`config.mk`:
```
export PLATFORM = ihp-sg13g2
export DESIGN_NAME = tx_symbol_controller
export DESIGN_NICKNAME = d
export VERILOG_FILES = /design/src/rtl/tx_symbol_controller.sv
export SDC_FILE = /design/constraint.sdc
export NUM_CORES = 1
export LEC_CHECK = 0
export BUFFER_PORTS_ARGS = -buffer_cell sg13g2_buf_2
export CAP_MARGIN = 20
export CORE_ASPECT_RATIO = 0.6
export CORE_MARGIN = 20
export CORE_UTILIZATION = 55
export CTS_CLUSTER_DIAMETER = 50
export DETAILED_ROUTE_END_ITERATION = 12
export PLACE_DENSITY = 0.91
export SLEW_MARGIN = 5
export SYNTH_ARGS = -nofsm -noshare
export SYNTH_HDL_FRONTEND = slang
export SYNTH_SLANG_ARGS = --single-unit
```
`constraint.sdc`:
```
create_clock -name clk_i -period 1.6 [get_ports clk_i]
set_input_delay 0.08 -clock clk_i [delete_from_list [all_inputs] [get_ports clk_i]]
set_output_delay 0.08 -clock clk_i [all_outputs]
set_load 0.02 [all_outputs]
```
`src/rtl/tx_symbol_controller.sv`:
```
// TX symbol framer: forwards coded bits to the interleaver one OFDM symbol at a time,
// frames each symbol with start/last strobes and zero-pads the final symbol.
module tx_symbol_controller #(
  parameter int LEN_W = 16,
  parameter int SYM_W = 11
) (
  input  logic             clk_i,
  input  logic             rst_ni,
  input  logic             start_i,
  input  logic [1:0]       rate_i,
  input  logic [LEN_W-1:0] num_bits_i,
  input  logic             in_bit_i,
  input  logic             in_valid_i,
  output logic             in_ready_o,
  output logic             out_bit_o,
  output logic             out_valid_o,
  output logic             sym_start_o,
  output logic             sym_last_o,
  output logic [8:0]       n_cbps_o,
  output logic [SYM_W-1:0] sym_count_o,
  output logic             busy_o,
  output logic             done_o
);

  localparam logic [1:0] S_IDLE = 2'd0;
  localparam logic [1:0] S_DATA = 2'd1;
  localparam logic [1:0] S_PAD  = 2'd2;
  localparam logic [1:0] S_DONE = 2'd3;

  logic [1:0]       state_q, state_d;
  logic [8:0]       ncbps_q, ncbps_d;
  logic [8:0]       bit_cnt_q, bit_cnt_d;
  logic [LEN_W-1:0] remaining_q, remaining_d;
  logic [SYM_W-1:0] sym_count_q, sym_count_d;
  logic             out_bit_q, out_bit_d;
  logic             out_valid_q, out_valid_d;
  logic             sym_start_q, sym_start_d;
  logic             sym_last_q, sym_last_d;

  logic             xfer;
  logic             at_last;
  logic             at_first;

  function automatic logic [8:0] rate_to_ncbps(input logic [1:0] rate);
    logic [8:0] n;
    case (rate)
      2'd0:    n = 9'd48;
      2'd1:    n = 9'd96;
      2'd2:    n = 9'd192;
      default: n = 9'd288;
    endcase
    return n;
  endfunction

  assign in_ready_o = (state_q == S_DATA);
  assign xfer       = in_valid_i && in_ready_o;
  assign at_last    = (bit_cnt_q == (ncbps_q - 9'd1));
  assign at_first   = (bit_cnt_q == 9'd0);

  always_comb begin
    state_d     = state_q;
    ncbps_d     = ncbps_q;
    bit_cnt_d   = bit_cnt_q;
    remaining_d = remaining_q;
    sym_count_d = sym_count_q;
    out_bit_d   = out_bit_q;
    out_valid_d = 1'b0;
    sym_start_d = 1'b0;
    sym_last_d  = 1'b0;

    case (state_q)
      S_IDLE: begin
        if (start_i) begin
          ncbps_d     = rate_to_ncbps(rate_i);
          remaining_d = num_bits_i;
          bit_cnt_d   = 9'd0;
          sym_count_d = '0;
          state_d     = (num_bits_i == '0) ? S_DONE : S_DATA;
        end
      end

      S_DATA: begin
        if (xfer) begin
          out_bit_d   = in_bit_i;
          out_valid_d = 1'b1;
          sym_start_d = at_first;
          sym_last_d  = at_last;
          bit_cnt_d   = at_last ? 9'd0 : bit_cnt_q + 9'd1;
          if (at_last) sym_count_d = sym_count_q + SYM_W'(1);
          remaining_d = remaining_q - LEN_W'(1);
          if (remaining_q == LEN_W'(1)) state_d = at_last ? S_DONE : S_PAD;
        end
      end

      S_PAD: begin
        out_bit_d   = 1'b0;
        out_valid_d = 1'b1;
        sym_start_d = at_first;
        sym_last_d  = at_last;
        bit_cnt_d   = at_last ? 9'd0 : bit_cnt_q + 9'd1;
        if (at_last) begin
          sym_count_d = sym_count_q + SYM_W'(1);
          state_d     = S_DONE;
        end
      end

      default: begin
        // Linger while the final bit is still on the output so Done follows it.
        if (!out_valid_q) state_d = S_IDLE;
      end
    endcase
  end

  always_ff @(posedge clk_i or negedge rst_ni) begin
    if (!rst_ni) begin
      state_q     <= S_IDLE;
      ncbps_q     <= 9'd48;
      bit_cnt_q   <= 9'd0;
      remaining_q <= '0;
      sym_count_q <= '0;
      out_bit_q   <= 1'b0;
      out_valid_q <= 1'b0;
      sym_start_q <= 1'b0;
      sym_last_q  <= 1'b0;
    end else begin
      state_q     <= state_d;
      ncbps_q     <= ncbps_d;
      bit_cnt_q   <= bit_cnt_d;
      remaining_q <= remaining_d;
      sym_count_q <= sym_count_d;
      out_bit_q   <= out_bit_d;
      out_valid_q <= out_valid_d;
      sym_start_q <= sym_start_d;
      sym_last_q  <= sym_last_d;
    end
  end

  assign out_bit_o   = out_bit_q;
  assign out_valid_o = out_valid_q;
  assign sym_start_o = sym_start_q;
  assign sym_last_o  = sym_last_q;
  assign n_cbps_o    = ncbps_q;
  assign sym_count_o = sym_count_q;
  assign busy_o      = (state_q != S_IDLE);
  assign done_o      = (state_q == S_DONE) && !out_valid_q;

endmodule

```
==> results of run 1 <==
## per-layer routing
metal / up-vias / part of all wire [%] / GRT usage (%)
Metal1: 1348 / - / -
Metal2: 1242 / 49 / 19.1
Metal3: 87 / 48 / 13.5
Metal4: 0 / 3.2 / 0.0256
Metal5: - / 0 / 0
## report_power, final
group	total, mW	internal (mW)	switching (mW)
Combinational	1.46	0.506	0.954
Sequential	2.29	2.05	0.237
Clock	0.454	0.208	0.245
## stage by stage
| stage | setup slack, ps | util (%) |
|---|---|---|
| 2_1_floorplan | 315 | - |
| 3_3_place_gp | 254 | 65.6 |
| 3_5_place_dp | 140 | 65.6 |
| 4_1_cts | 133 | 67.2 |
| 5_1_grt | 4.26 | 67.2 |
| 6_report | 107 | 67.2 |
## how the worst max path moves through the flow
stage,endpoint,cells after the start,start,slack [ps]
6_report,sym_count_o[8],7,bit_cnt_q[7],110
5_1_grt,sym_count_o[8],7,n_cbps_o[8],4
4_1_cts,sym_count_o[8],7,n_cbps_o[5],130
3_5_place_dp,sym_count_o[8],7,n_cbps_o[8],140
3_3_place_gp,sym_count_o[0],7,bit_cnt_q[7],250
2_1_floorplan,sym_count_o[4],7,n_cbps_o[6],320
## registers in the layout, indices dropped and copies added, names as in the netlist
register and cells:
remaining_q 16, sym_count_o 11, bit_cnt_q 9, out_bit_o 1
sym_last_o 1, sym_start_o 1, out_valid_o 1, state_q 2
n_cbps_o 5
## tightest hold or removal path: stages
cell,delay (ps)
buf_2,60
nand3_1,40
nand2_1,40
## cells by family (layout without fill, tap and decap cells)
group / count (synthesis) / in the layout / share of synthesized area [%]
multiplexers: 2 / 2 / 0.730
other: 1 / 4 / 0.146
buffers and inverters: 40 / 109 / 6.02
AO/OA/AOI/OAI: 92 / 92 / 18.3
flip-flops: 47 / 47 / 46.3
AND/OR/NAND/NOR: 136 / 136 / 25.5
XOR/XNOR: 10 / 10 / 2.92
## cells in the final DEF (no fill, tap or decap)
| cell type | netlist | routed |
|---|---|---|
| a22oi_1 | 12 | 12 |
| or3_1 | 4 | 4 |
| mux2_1 | 2 | 2 |
| a21oi_2 | 1 | 1 |
| nor2b_1 | 3 | 3 |
| nor2_1 | 22 | 22 |
| nand2_2 | 1 | 1 |
| nor4_1 | 9 | 9 |
| buf_2 | 5 | 48 |
| and2_1 | 12 | 12 |
| nor4_2 | 1 | 1 |
| dfrbpq_1 | 47 | 47 |
| nand2_1 | 25 | 25 |
| xor2_1 | 3 | 3 |
| o21ai_1 | 49 | 49 |
| nor3_1 | 12 | 12 |
| a21oi_1 | 18 | 18 |
| or2_2 | 1 | 1 |
| buf_1 | 10 | 29 |
| inv_1 | 22 | 23 |
| or4_1 | 3 | 3 |
| a21o_1 | 9 | 9 |
| and4_1 | 4 | 4 |
| xnor2_1 | 7 | 7 |
| nand3_1 | 19 | 19 |
| tielo | 1 | 4 |
| nand4_1 | 12 | 12 |
| and3_1 | 4 | 4 |
| a221oi_1 | 3 | 3 |
| nand2b_1 | 4 | 4 |
| buf_4 | 1 | 9 |
## cell usage after synthesis
master | instances | area [µm²]
a21o_1 | 9 | 114
a21oi_1 | 18 | 163
a21oi_2 | 1 | 14.5
a221oi_1 | 3 | 43.5
a22oi_1 | 12 | 130
and2_1 | 12 | 109
and3_1 | 4 | 50.8
and4_1 | 4 | 58.1
buf_1 | 10 | 72.6
buf_2 | 5 | 45.4
buf_4 | 1 | 14.5
buf_8 | 2 | 47.2
dfrbpq_1 | 47 | 2300
inv_1 | 22 | 120
mux2_1 | 2 | 36.3
nand2_1 | 25 | 181
nand2_2 | 1 | 10.9
nand2b_1 | 4 | 36.3
nand3_1 | 19 | 172
nand4_1 | 12 | 131
nor2_1 | 22 | 160
nor2b_1 | 3 | 27.2
nor3_1 | 12 | 109
nor4_1 | 9 | 98.0
nor4_2 | 1 | 21.8
o21ai_1 | 49 | 445
or2_2 | 1 | 10.9
or3_1 | 4 | 50.8
or4_1 | 3 | 43.5
tielo | 1 | 7.26
xnor2_1 | 7 | 102
xor2_1 | 3 | 43.5
## area by class of cell
class	count	area (µm²)	area share (%)
Clock buffer	9	131	2.33
Clock inverter	1	5.44	0.0973
Sequential cell	47	2300	41.1
Tie cell	4	29.0	0.519
Timing Repair Buffer	77	646	11.5
Inverter	22	120	2.14
Multi-Input combinational cell	240	2360	42.2
==> flow_results.xml, run 1 <==
<?xml version="1.0" encoding="UTF-8"?>
<metrics>
  <group name="min_path">
    <metric name="holdPathStages" unit="">3</metric>
    <metric name="whs_endpoint" unit="">remaining_q[0]</metric>
    <metric name="min_from" unit="">num_bits_i[0]</metric>
    <metric name="hold_path_class" unit="">in2reg</metric>
  </group>
  <group name="global_routing">
    <metric name="grt_usage" unit="%">7.97</metric>
    <metric name="initial_antenna_violation_count" unit="">0</metric>
    <metric name="grt_first_pass_wirelength" unit="µm">16600</metric>
    <metric name="overflow" unit="">0</metric>
    <metric name="grt_pass1_vias" unit="">2658</metric>
    <metric name="grt_max_degree" unit="">9</metric>
  </group>
  <group name="detailed_routing">
    <metric name="routed_wire_length_per_instance" unit="µm">26.7</metric>
    <metric name="post_drt_via_cell_ratio" unit="">6.69</metric>
    <metric name="dr_wl_metal4" unit="µm">345</metric>
    <metric name="detail_route.iter0.violations" unit="">167</metric>
    <metric name="routedLengthmetal2" unit="µm">5240</metric>
    <metric name="drt_wl_total" unit="µm">10700</metric>
    <metric name="dr_total_vias" unit="">2677</metric>
    <metric name="drc" unit="">0</metric>
    <metric name="drt_first_pass_iters" unit="">4</metric>
    <metric name="routed-wl-metal3" unit="µm">5110</metric>
    <metric name="postRouteAntennaNets" unit="">0</metric>
  </group>
  <group name="timing">
    <metric name="tightestPinTransition" unit="ps">348</metric>
    <metric name="timing.fmax" unit="GHz">0.670</metric>
    <metric name="fanout_violations" unit="">0</metric>
    <metric name="slew_viol_final" unit="">0</metric>
    <metric name="fin_skew" unit="ps">8.77</metric>
    <metric name="setup-violations-final" unit="">0</metric>
    <metric name="unrepaired_setup_endpoints_after_global_routing" unit="">no</metric>
    <metric name="timing.final.crit_share" unit="%">93.3</metric>
    <metric name="time_the_final_worst_path_needs_with_i_o_delays_and_setup" unit="ps">1490</metric>
    <metric name="totalNegativeSetupSlack" unit="ps">0</metric>
    <metric name="finalHoldViolCount" unit="">0</metric>
    <metric name="maxSlewHeadroom" unit="%">86.1</metric>
    <metric name="worst_hold_slack" unit="ps">22.8</metric>
  </group>
  <group name="critical_path">
    <metric name="timing.critical_path.buf_inv" unit="">1</metric>
    <metric name="gate_family_responsible_for_the_most_delay_along_the_worst_path" unit="">compound AO/OA/AOI/OAI gates</metric>
    <metric name="critPathMaxStageDelay" unit="ps">240</metric>
    <metric name="timing.critical_path.required" unit="ps">1710</metric>
    <metric name="worstPathMaxFanout" unit="">8</metric>
    <metric name="end_kind" unit="">register</metric>
    <metric name="critical_path.slowest_cell" unit="">dfrbpq_1</metric>
    <metric name="worst_ep_arrival_time" unit="ps">1600</metric>
    <metric name="worstPathCellList" unit="">xnor2_1, mux2_1, o21ai_1, buf_1, nand4_1, o21ai_1, a21oi_1</metric>
    <metric name="criticalPathCategory" unit="">reg2reg</metric>
    <metric name="critical_path.most_common_cell" unit="">o21ai_1</metric>
    <metric name="r2r_cells" unit="">7</metric>
    <metric name="cp-start-kind" unit="">register</metric>
    <metric name="worst_r2r_startpoint" unit="">bit_cnt_q[7]</metric>
    <metric name="register_to_register_path_setup_slack" unit="ps">110</metric>
    <metric name="worst_r2r_endpoint" unit="">sym_count_o[8]</metric>
  </group>
  <group name="layout">
    <metric name="nFillCells" unit="">415</metric>
    <metric name="nets" unit="">424</metric>
    <metric name="drive_gt1_share" unit="%">15.3</metric>
    <metric name="finalInstanceArea" unit="mm²">0.00560</metric>
    <metric name="syn_to_layout_area_delta" unit="%">12.6</metric>
    <metric name="insertedDiodeCount" unit="">0</metric>
    <metric name="finalNonFillerCells" unit="">400</metric>
  </group>
  <group name="die">
    <metric name="die_w" unit="µm">163</metric>
    <metric name="ioPinCount" unit="">50</metric>
    <metric name="floorplan.tapcells" unit="">0</metric>
    <metric name="rows" unit="">18</metric>
    <metric name="die-height" unit="µm">114</metric>
    <metric name="core_area" unit="mm²">0.00833</metric>
    <metric name="initial_utilization" unit="%">59.7</metric>
    <metric name="floorplan.die_area" unit="mm²">0.0185</metric>
  </group>
  <group name="status">
    <metric name="run_status" unit="">complete, no violations</metric>
  </group>
  <group name="clock_tree">
    <metric name="ctsLongestPathBuffers" unit="">2</metric>
    <metric name="cts_max_level" unit="">3</metric>
    <metric name="number_of_buffers_added_to_fix_hold_violations_after_cts" unit="">0</metric>
    <metric name="clock-root-buffer" unit="">buf_4</metric>
    <metric name="clkSlewWorstSetupHoldPaths" unit="ps">40</metric>
    <metric name="numCtsBuffers" unit="">9</metric>
    <metric name="clk-insertion-delay-late" unit="ps">240</metric>
    <metric name="cts_tree" unit="">done</metric>
    <metric name="cts_setup_buffers" unit="">0</metric>
    <metric name="cts_sinks" unit="">47</metric>
    <metric name="cts-resized-gates" unit="">0</metric>
  </group>
  <group name="flow_run">
    <metric name="cap_viol_max_count" unit="">0</metric>
  </group>
  <group name="logic_synthesis">
    <metric name="seq_area_frac_synth" unit="%">46.3</metric>
    <metric name="synthesis.area_per_instance" unit="µm²">15.2</metric>
    <metric name="count_of_distinct_cell_types_in_the_synthesized_netlist" unit="">32</metric>
    <metric name="synthCells" unit="">328</metric>
    <metric name="syn_area" unit="mm²">0.00497</metric>
    <metric name="synth-seq-cells" unit="">47</metric>
    <metric name="yosysWarningCount" unit="">1</metric>
  </group>
  <group name="placed_design">
    <metric name="place_hpwl" unit="µm">8580</metric>
    <metric name="port_buffers" unit="">45</metric>
    <metric name="finalWeightedCongestion" unit="">0.511</metric>
    <metric name="placed_cells" unit="">390</metric>
    <metric name="post_dp_cell_area" unit="mm²">0.00546</metric>
  </group>
  <group name="power_and_ir_drop">
    <metric name="p_per_area" unit="mW/mm²">751</metric>
    <metric name="power" unit="mW">4.20</metric>
    <metric name="power_leakage" unit="nW">200</metric>
    <metric name="ir_worst_vdd" unit="V">0.0111</metric>
  </group>
</metrics>
(Power assumes the default switching activity.)
==> run 2, diff against run 1 <==
Settings changed: CELL_PAD_IN_SITES_DETAIL_PLACEMENT set to 2, CELL_PAD_IN_SITES_GLOBAL_PLACEMENT set to 2, CORE_UTILIZATION 55 to 37, PLACE_DENSITY 0.91 to 0.94.
==> run 2 against run 1 <==
Net effect:
- global-route usage decreased by 0.82 points
- die area increased by 33%
- design area increased by 1.9%
==> flow_results.xml, run 2 (synthesis results as in run 1) <==
<?xml version="1.0" encoding="UTF-8"?>
<metrics>
  <group name="status">
    <metric name="run_status" unit="">complete, no violations</metric>
  </group>
  <group name="critical_path">
    <metric name="timing.critical_path.required" unit="ps">1650</metric>
    <metric name="end_kind" unit="">register</metric>
    <metric name="cp-start-kind" unit="">register</metric>
    <metric name="cp-startpoint" unit="">bit_cnt_q[7]</metric>
    <metric name="worst_r2r_endpoint" unit="">sym_count_o[8]</metric>
    <metric name="criticalPathCategory" unit="">reg2reg</metric>
    <metric name="worstPathMaxFanout" unit="">8</metric>
    <metric name="worst_ep_arrival_time" unit="ps">1590</metric>
    <metric name="r2r_cells" unit="">7</metric>
    <metric name="register_to_register_path_setup_slack" unit="ps">60</metric>
    <metric name="cp-endpoint" unit="">sym_count_o[8]</metric>
    <metric name="worst_r2r_startpoint" unit="">bit_cnt_q[7]</metric>
  </group>
  <group name="timing">
    <metric name="unrepaired_setup_endpoints_after_global_routing" unit="">no</metric>
    <metric name="timing.final.crit_share" unit="%">96.4</metric>
    <metric name="tightestPinTransition" unit="ps">333</metric>
    <metric name="slew_viol_final" unit="">0</metric>
    <metric name="timing.fmax" unit="GHz">0.648</metric>
    <metric name="maxSlewHeadroom" unit="%">86.7</metric>
    <metric name="setup-violations-final" unit="">0</metric>
    <metric name="time_the_final_worst_path_needs_with_i_o_delays_and_setup" unit="ps">1540</metric>
    <metric name="fin_skew" unit="ps">1.78</metric>
    <metric name="totalNegativeSetupSlack" unit="ps">0</metric>
    <metric name="finalHoldViolCount" unit="">0</metric>
    <metric name="setup_slack" unit="ps">57.4</metric>
    <metric name="fanout_violations" unit="">0</metric>
  </group>
  <group name="placed_design">
    <metric name="port_buffers" unit="">45</metric>
    <metric name="finalWeightedCongestion" unit="">0.487</metric>
    <metric name="place_hpwl" unit="µm">10400</metric>
    <metric name="post_dp_cell_area" unit="mm²">0.00548</metric>
    <metric name="preCtsSetupSlack" unit="ps">83.8</metric>
  </group>
  <group name="clock_tree">
    <metric name="clkSlewWorstSetupHoldPaths" unit="ps">30</metric>
    <metric name="cts_sinks" unit="">47</metric>
    <metric name="clk-insertion-delay-late" unit="ps">170</metric>
    <metric name="cts_tree" unit="">done</metric>
    <metric name="ctsLongestPathBuffers" unit="">2</metric>
    <metric name="numCtsBuffers" unit="">9</metric>
    <metric name="clock-root-buffer" unit="">buf_8</metric>
    <metric name="number_of_buffers_added_to_fix_hold_violations_after_cts" unit="">0</metric>
    <metric name="cts_setup_buffers" unit="">0</metric>
    <metric name="cts_max_level" unit="">3</metric>
  </group>
  <group name="global_routing">
    <metric name="grt_usage" unit="%">7.15</metric>
    <metric name="overflow" unit="">0</metric>
    <metric name="grt_pass1_vias" unit="">2994</metric>
    <metric name="grt_first_pass_wirelength" unit="µm">20500</metric>
    <metric name="initial_antenna_violation_count" unit="">0</metric>
    <metric name="grt_max_degree" unit="">9</metric>
  </group>
  <group name="detailed_routing">
    <metric name="routed_wire_length_per_instance" unit="µm">32.4</metric>
    <metric name="dr_total_vias" unit="">2715</metric>
    <metric name="drt_first_pass_iters" unit="">4</metric>
    <metric name="dr_wl_metal4" unit="µm">363</metric>
    <metric name="postRouteAntennaNets" unit="">0</metric>
    <metric name="drt_wl_total" unit="µm">13100</metric>
    <metric name="routed-wl-metal3" unit="µm">5960</metric>
    <metric name="drc" unit="">0</metric>
    <metric name="routedLengthmetal2" unit="µm">6740</metric>
    <metric name="post_drt_via_cell_ratio" unit="">6.74</metric>
    <metric name="detail_route.iter0.violations" unit="">146</metric>
  </group>
  <group name="layout">
    <metric name="insertedDiodeCount" unit="">0</metric>
    <metric name="mostFrequentLayoutCell" unit="">o21ai_1</metric>
    <metric name="finalInstanceArea" unit="mm²">0.00570</metric>
    <metric name="layout.cells.most_common_list" unit="">49 x o21ai_1, 48 x buf_2, 47 x dfrbpq_1</metric>
    <metric name="max_flop_register" unit="">remaining_q</metric>
    <metric name="syn_to_layout_area_delta" unit="%">14.7</metric>
    <metric name="sequential_standard_cell_area" unit="mm²">0.00230</metric>
    <metric name="largest_register_ff_count" unit="">16</metric>
    <metric name="drive_gt1_share" unit="%">15.4</metric>
    <metric name="nFillCells" unit="">863</metric>
    <metric name="multi_input_comb_area" unit="mm²">0.00236</metric>
    <metric name="nets" unit="">427</metric>
  </group>
  <group name="die">
    <metric name="floorplan.tapcells" unit="">0</metric>
    <metric name="initial_utilization" unit="%">38.3</metric>
    <metric name="core_area" unit="mm²">0.0130</metric>
    <metric name="rows" unit="">23</metric>
    <metric name="floorplan.die_area" unit="mm²">0.0246</metric>
    <metric name="die_w" unit="µm">190</metric>
    <metric name="ioPinCount" unit="">50</metric>
    <metric name="die-height" unit="µm">130</metric>
  </group>
  <group name="min_path">
    <metric name="hold_path_class" unit="">in2reg</metric>
  </group>
  <group name="power_and_ir_drop">
    <metric name="p_per_area" unit="mW/mm²">802</metric>
    <metric name="power_leakage" unit="nW">473</metric>
    <metric name="ir_worst_vdd" unit="V">0.0143</metric>
  </group>
  <group name="flow_run">
    <metric name="cap_viol_max_count" unit="">0</metric>
  </group>
</metrics>
==> run 2: cell types whose count changed in the layout (fill, tap and decap cells not counted), sizes merged <==
cell and change:
buf +3
==> run 2: cell type report <==
| class | count | area share [%] |
|---|---|---|
| Sequential cell | 47 | 40.4 |
| Clock inverter | 1 | 0.0955 |
| Clock buffer | 9 | 3.72 |
| Multi-Input combinational cell | 240 | 41.5 |
| Tie cell | 4 | 0.509 |
| Inverter | 22 | 2.10 |
| Timing Repair Buffer | 80 | 11.7 |
==> run 2: worst max-delay path, cell delays in order, from the launching register on <==
cell and delay [ps]:
dfrbpq_1 250, xnor2_1 160, mux2_1 200, o21ai_1 110, buf_1 180, nand4_1 260, o21ai_1 190, a21oi_1 90
==> run 2: timing repair <==
| item | CTS | global route |
|---|---|---|
| setup endpoints to repair | 0 | 3 |
| resized for setup | 0 | 2 |
| hold endpoints to repair | 0 | 0 |
==> run 2: metal layers <==
| metal | up-vias | share of wire, % | GRT usage (%) |
|---|---|---|---|
| Metal5 | - | 0.015 | 0 |
| Metal4 | 2 | 2.8 | 0 |
| Metal3 | 57 | 46 | 11.8 |
| Metal2 | 1295 | 52 | 17.4 |
| Metal1 | 1361 | - | - |
==> run 2: metrics by stage <==
step | power [mW] | cells | hold slack (ps) | util (%)
5_1_grt | 4.84 | 403 | 102 | 43.9
6_report | 4.57 | 403 | 103 | 43.9
4_1_cts | 4.59 | 403 | 92.1 | 43.9
3_3_place_gp | 3.72 | 393 | 269 | 42.2
2_1_floorplan | 3.28 | 331 | 177 | -
3_5_place_dp | 3.86 | 393 | 271 | 42.2
==> run 2: report_power, final <==
group	internal, mW	switching, mW	total (mW)
logic	0.526	1.03	1.55
clock network	0.415	0.296	0.712
registers	2.06	0.249	2.31
==> run 2: how the worst min path moves through the flow <==
| stage | cells after the start | slack (ps) | startpoint | to |
|---|---|---|---|---|
| after CTS | 3 | 90 | num_bits_i[0] | remaining_q[0] |
| final | 3 | 100 | num_bits_i[0] | remaining_q[0] |
| after global routing | 3 | 100 | rate_i[0] | n_cbps_o[8] |
| after floorplan | 0 | 180 | rst_ni | bit_cnt_q[0] |
| after global placement | 3 | 270 | num_bits_i[0] | remaining_q[0] |
| after detailed placement | 3 | 270 | num_bits_i[0] | remaining_q[0] |
==> run 3, diff against run 2 <==
Settings changed: CORE_UTILIZATION 37 to 40, CTS_BUF_LIST set to sg13g2_buf_4 sg13g2_buf_8, HOLD_SLACK_MARGIN set to 0.1, PLACE_DENSITY 0.94 to 0.95.
Clock period 1.6 ns to 1.8 ns, I/O delays scaled along.
==> run 3 against run 2 <==
Net effect:
- register-to-register slack improved by 140 ps
- design area fell by 0.86%
- clock power fell by 10%
- maximum frequency fell by 3.5%
- clock skew rose by 0.94 ps
- worst hold slack improved by 10 ps
- highest routed layer is now Metal4
==> flow_results.xml, run 3 (synthesis results as in run 1) <==
<?xml version="1.0" encoding="UTF-8"?>
<metrics>
  <group name="clock_tree">
    <metric name="cts_setup_buffers" unit="">0</metric>
    <metric name="clkSlewWorstSetupHoldPaths" unit="ps">30</metric>
    <metric name="numCtsBuffers" unit="">9</metric>
    <metric name="cts_max_level" unit="">3</metric>
    <metric name="clk-insertion-delay-late" unit="ps">170</metric>
    <metric name="cts-resized-gates" unit="">0</metric>
    <metric name="number_of_buffers_added_to_fix_hold_violations_after_cts" unit="">1</metric>
    <metric name="cts_sinks" unit="">47</metric>
    <metric name="ctsLongestPathBuffers" unit="">2</metric>
    <metric name="clock-root-buffer" unit="">buf_8</metric>
    <metric name="cts_tree" unit="">done</metric>
  </group>
  <group name="die">
    <metric name="die-height" unit="µm">126</metric>
    <metric name="die_w" unit="µm">184</metric>
    <metric name="ioPinCount" unit="">50</metric>
    <metric name="floorplan.tapcells" unit="">0</metric>
    <metric name="core_area" unit="mm²">0.0119</metric>
    <metric name="initial_utilization" unit="%">41.7</metric>
    <metric name="rows" unit="">22</metric>
    <metric name="floorplan.die_area" unit="mm²">0.0232</metric>
  </group>
  <group name="min_path">
    <metric name="holdPathStages" unit="">3</metric>
    <metric name="hold_path_class" unit="">in2reg</metric>
    <metric name="whs_endpoint" unit="">n_cbps_o[8]</metric>
    <metric name="min_from" unit="">rate_i[0]</metric>
  </group>
  <group name="detailed_routing">
    <metric name="routedLengthmetal2" unit="µm">7070</metric>
    <metric name="drc" unit="">0</metric>
    <metric name="dr_wl_metal4" unit="µm">437</metric>
    <metric name="detail_route.iter0.violations" unit="">120</metric>
    <metric name="post_drt_via_cell_ratio" unit="">6.98</metric>
    <metric name="routed_wire_length_per_instance" unit="µm">34.2</metric>
    <metric name="postRouteAntennaNets" unit="">0</metric>
    <metric name="drt_first_pass_iters" unit="">4</metric>
    <metric name="dr_total_vias" unit="">2766</metric>
    <metric name="dr.max_layer_used" unit="">Metal4</metric>
    <metric name="drt_wl_total" unit="µm">13500</metric>
    <metric name="routed-wl-metal3" unit="µm">6040</metric>
  </group>
  <group name="critical_path">
    <metric name="cp-start-kind" unit="">register</metric>
    <metric name="register_to_register_path_setup_slack" unit="ps">200</metric>
    <metric name="worst_r2r_startpoint" unit="">bit_cnt_q[5]</metric>
    <metric name="worst_ep_arrival_time" unit="ps">1640</metric>
    <metric name="criticalPathCategory" unit="">reg2reg</metric>
    <metric name="worst_r2r_endpoint" unit="">sym_count_o[4]</metric>
    <metric name="end_kind" unit="">register</metric>
    <metric name="timing.critical_path.required" unit="ps">1840</metric>
    <metric name="r2r_cells" unit="">7</metric>
    <metric name="worstPathMaxFanout" unit="">7</metric>
  </group>
  <group name="layout">
    <metric name="drive_gt1_share" unit="%">14.6</metric>
    <metric name="layout.cells.most_common_list" unit="">49 x o21ai_1, 47 x dfrbpq_1, 45 x buf_2</metric>
    <metric name="syn_to_layout_area_delta" unit="%">13.7</metric>
    <metric name="largest_register_ff_count" unit="">16</metric>
    <metric name="max_flop_register" unit="">remaining_q</metric>
    <metric name="insertedDiodeCount" unit="">0</metric>
    <metric name="mostFrequentLayoutCell" unit="">o21ai_1</metric>
    <metric name="nets" unit="">420</metric>
  </group>
  <group name="timing">
    <metric name="worst_hold_slack" unit="ps">113</metric>
    <metric name="timing.fmax" unit="GHz">0.626</metric>
    <metric name="finalHoldViolCount" unit="">0</metric>
    <metric name="tightestPinTransition" unit="ps">377</metric>
    <metric name="setup_slack" unit="ps">201</metric>
    <metric name="time_the_final_worst_path_needs_with_i_o_delays_and_setup" unit="ps">1600</metric>
    <metric name="fin_skew" unit="ps">2.72</metric>
    <metric name="unrepaired_setup_endpoints_after_global_routing" unit="">no</metric>
    <metric name="fanout_violations" unit="">0</metric>
    <metric name="timing.final.crit_share" unit="%">88.8</metric>
    <metric name="slew_viol_final" unit="">0</metric>
    <metric name="maxSlewHeadroom" unit="%">85.0</metric>
    <metric name="setup-violations-final" unit="">0</metric>
    <metric name="totalNegativeSetupSlack" unit="ps">0</metric>
  </group>
  <group name="global_routing">
    <metric name="grt_usage" unit="%">7.93</metric>
    <metric name="grt_pass1_vias" unit="">3013</metric>
    <metric name="grt_max_degree" unit="">9</metric>
    <metric name="grt_first_pass_wirelength" unit="µm">21000</metric>
    <metric name="initial_antenna_violation_count" unit="">0</metric>
    <metric name="overflow" unit="">0</metric>
  </group>
  <group name="placed_design">
    <metric name="preCtsSetupSlack" unit="ps">274</metric>
    <metric name="finalWeightedCongestion" unit="">0.503</metric>
    <metric name="place_hpwl" unit="µm">10400</metric>
    <metric name="port_buffers" unit="">45</metric>
  </group>
  <group name="power_and_ir_drop">
    <metric name="ir_worst_vdd" unit="V">0.00948</metric>
    <metric name="p_per_area" unit="mW/mm²">713</metric>
    <metric name="power_leakage" unit="nW">409</metric>
    <metric name="power" unit="mW">4.03</metric>
  </group>
  <group name="status">
    <metric name="run_status" unit="">complete, no violations</metric>
  </group>
  <group name="flow_run">
    <metric name="cap_viol_max_count" unit="">0</metric>
  </group>
</metrics>
==> run 3: cell count changes in the layout (fill, tap and decap cells not counted) <==
| cell | previous run | this run |
|---|---|---|
| buf_1 | 32 | 27 |
| buf_2 | 48 | 45 |
| and2_1 | 11 | 12 |
| and2_2 | 1 | 0 |
| dlygate4sd3_1 | 0 | 1 |
==> run 3: layout make-up <==
type                       count  area [µm²]
fill                         800        6280
multi-input combinational    240        2360
sequential                    47        2300
timing repair buffer          73         621
clock buffer                   9         212
inverter                      22         120
tie                            4        29.0
clock inverter                 1        5.44
==> run 3: worst max path at each step <==
stage	slack [ps]	from	end	depth (start not counted)
floorplan	520	n_cbps_o[6]	sym_count_o[4]	7
global placement	380	remaining_q[6]	remaining_q[15]	6
detailed placement	270	n_cbps_o[7]	sym_count_o[4]	6
CTS	230	bit_cnt_q[5]	sym_count_o[4]	7
global route	80	remaining_q[4]	remaining_q[15]	6
finish	200	bit_cnt_q[5]	sym_count_o[4]	7
==> run 3: power breakdown <==
group          switching [mW]  total, mW  internal, mW
combinational           0.899       1.33         0.431
sequential              0.226       2.06          1.83
clock                   0.271      0.641         0.369
total                    1.40       4.03          2.63
==> run 3: worst max-delay path, cell delays in order, from the launching register on <==
cell      delay [ps]
dfrbpq_1         300
xnor2_1          170
nand3_1          130
a221oi_1         150
buf_1            180
nand4_1          230
or3_1            200
a21oi_1          100
==> run 3: stage by stage <==
| step | util, % | area, µm² | instances |
|---|---|---|---|
| 6_report | 47.4 | 5650 | 396 |
| 3_5_place_dp | 45.4 | 5420 | 385 |
| 5_1_grt | 47.4 | 5650 | 396 |
| 2_1_floorplan | - | 4990 | 331 |
| 3_3_place_gp | 45.4 | 5420 | 385 |
| 4_1_cts | 47.4 | 5650 | 396 |
==> run 3: routing by layer <==
layer	up-vias	global-route usage (%)
Metal1	1346	-
Metal4	0	0.398
Metal5	-	0
Metal2	1348	19.7
Metal3	72	12.5
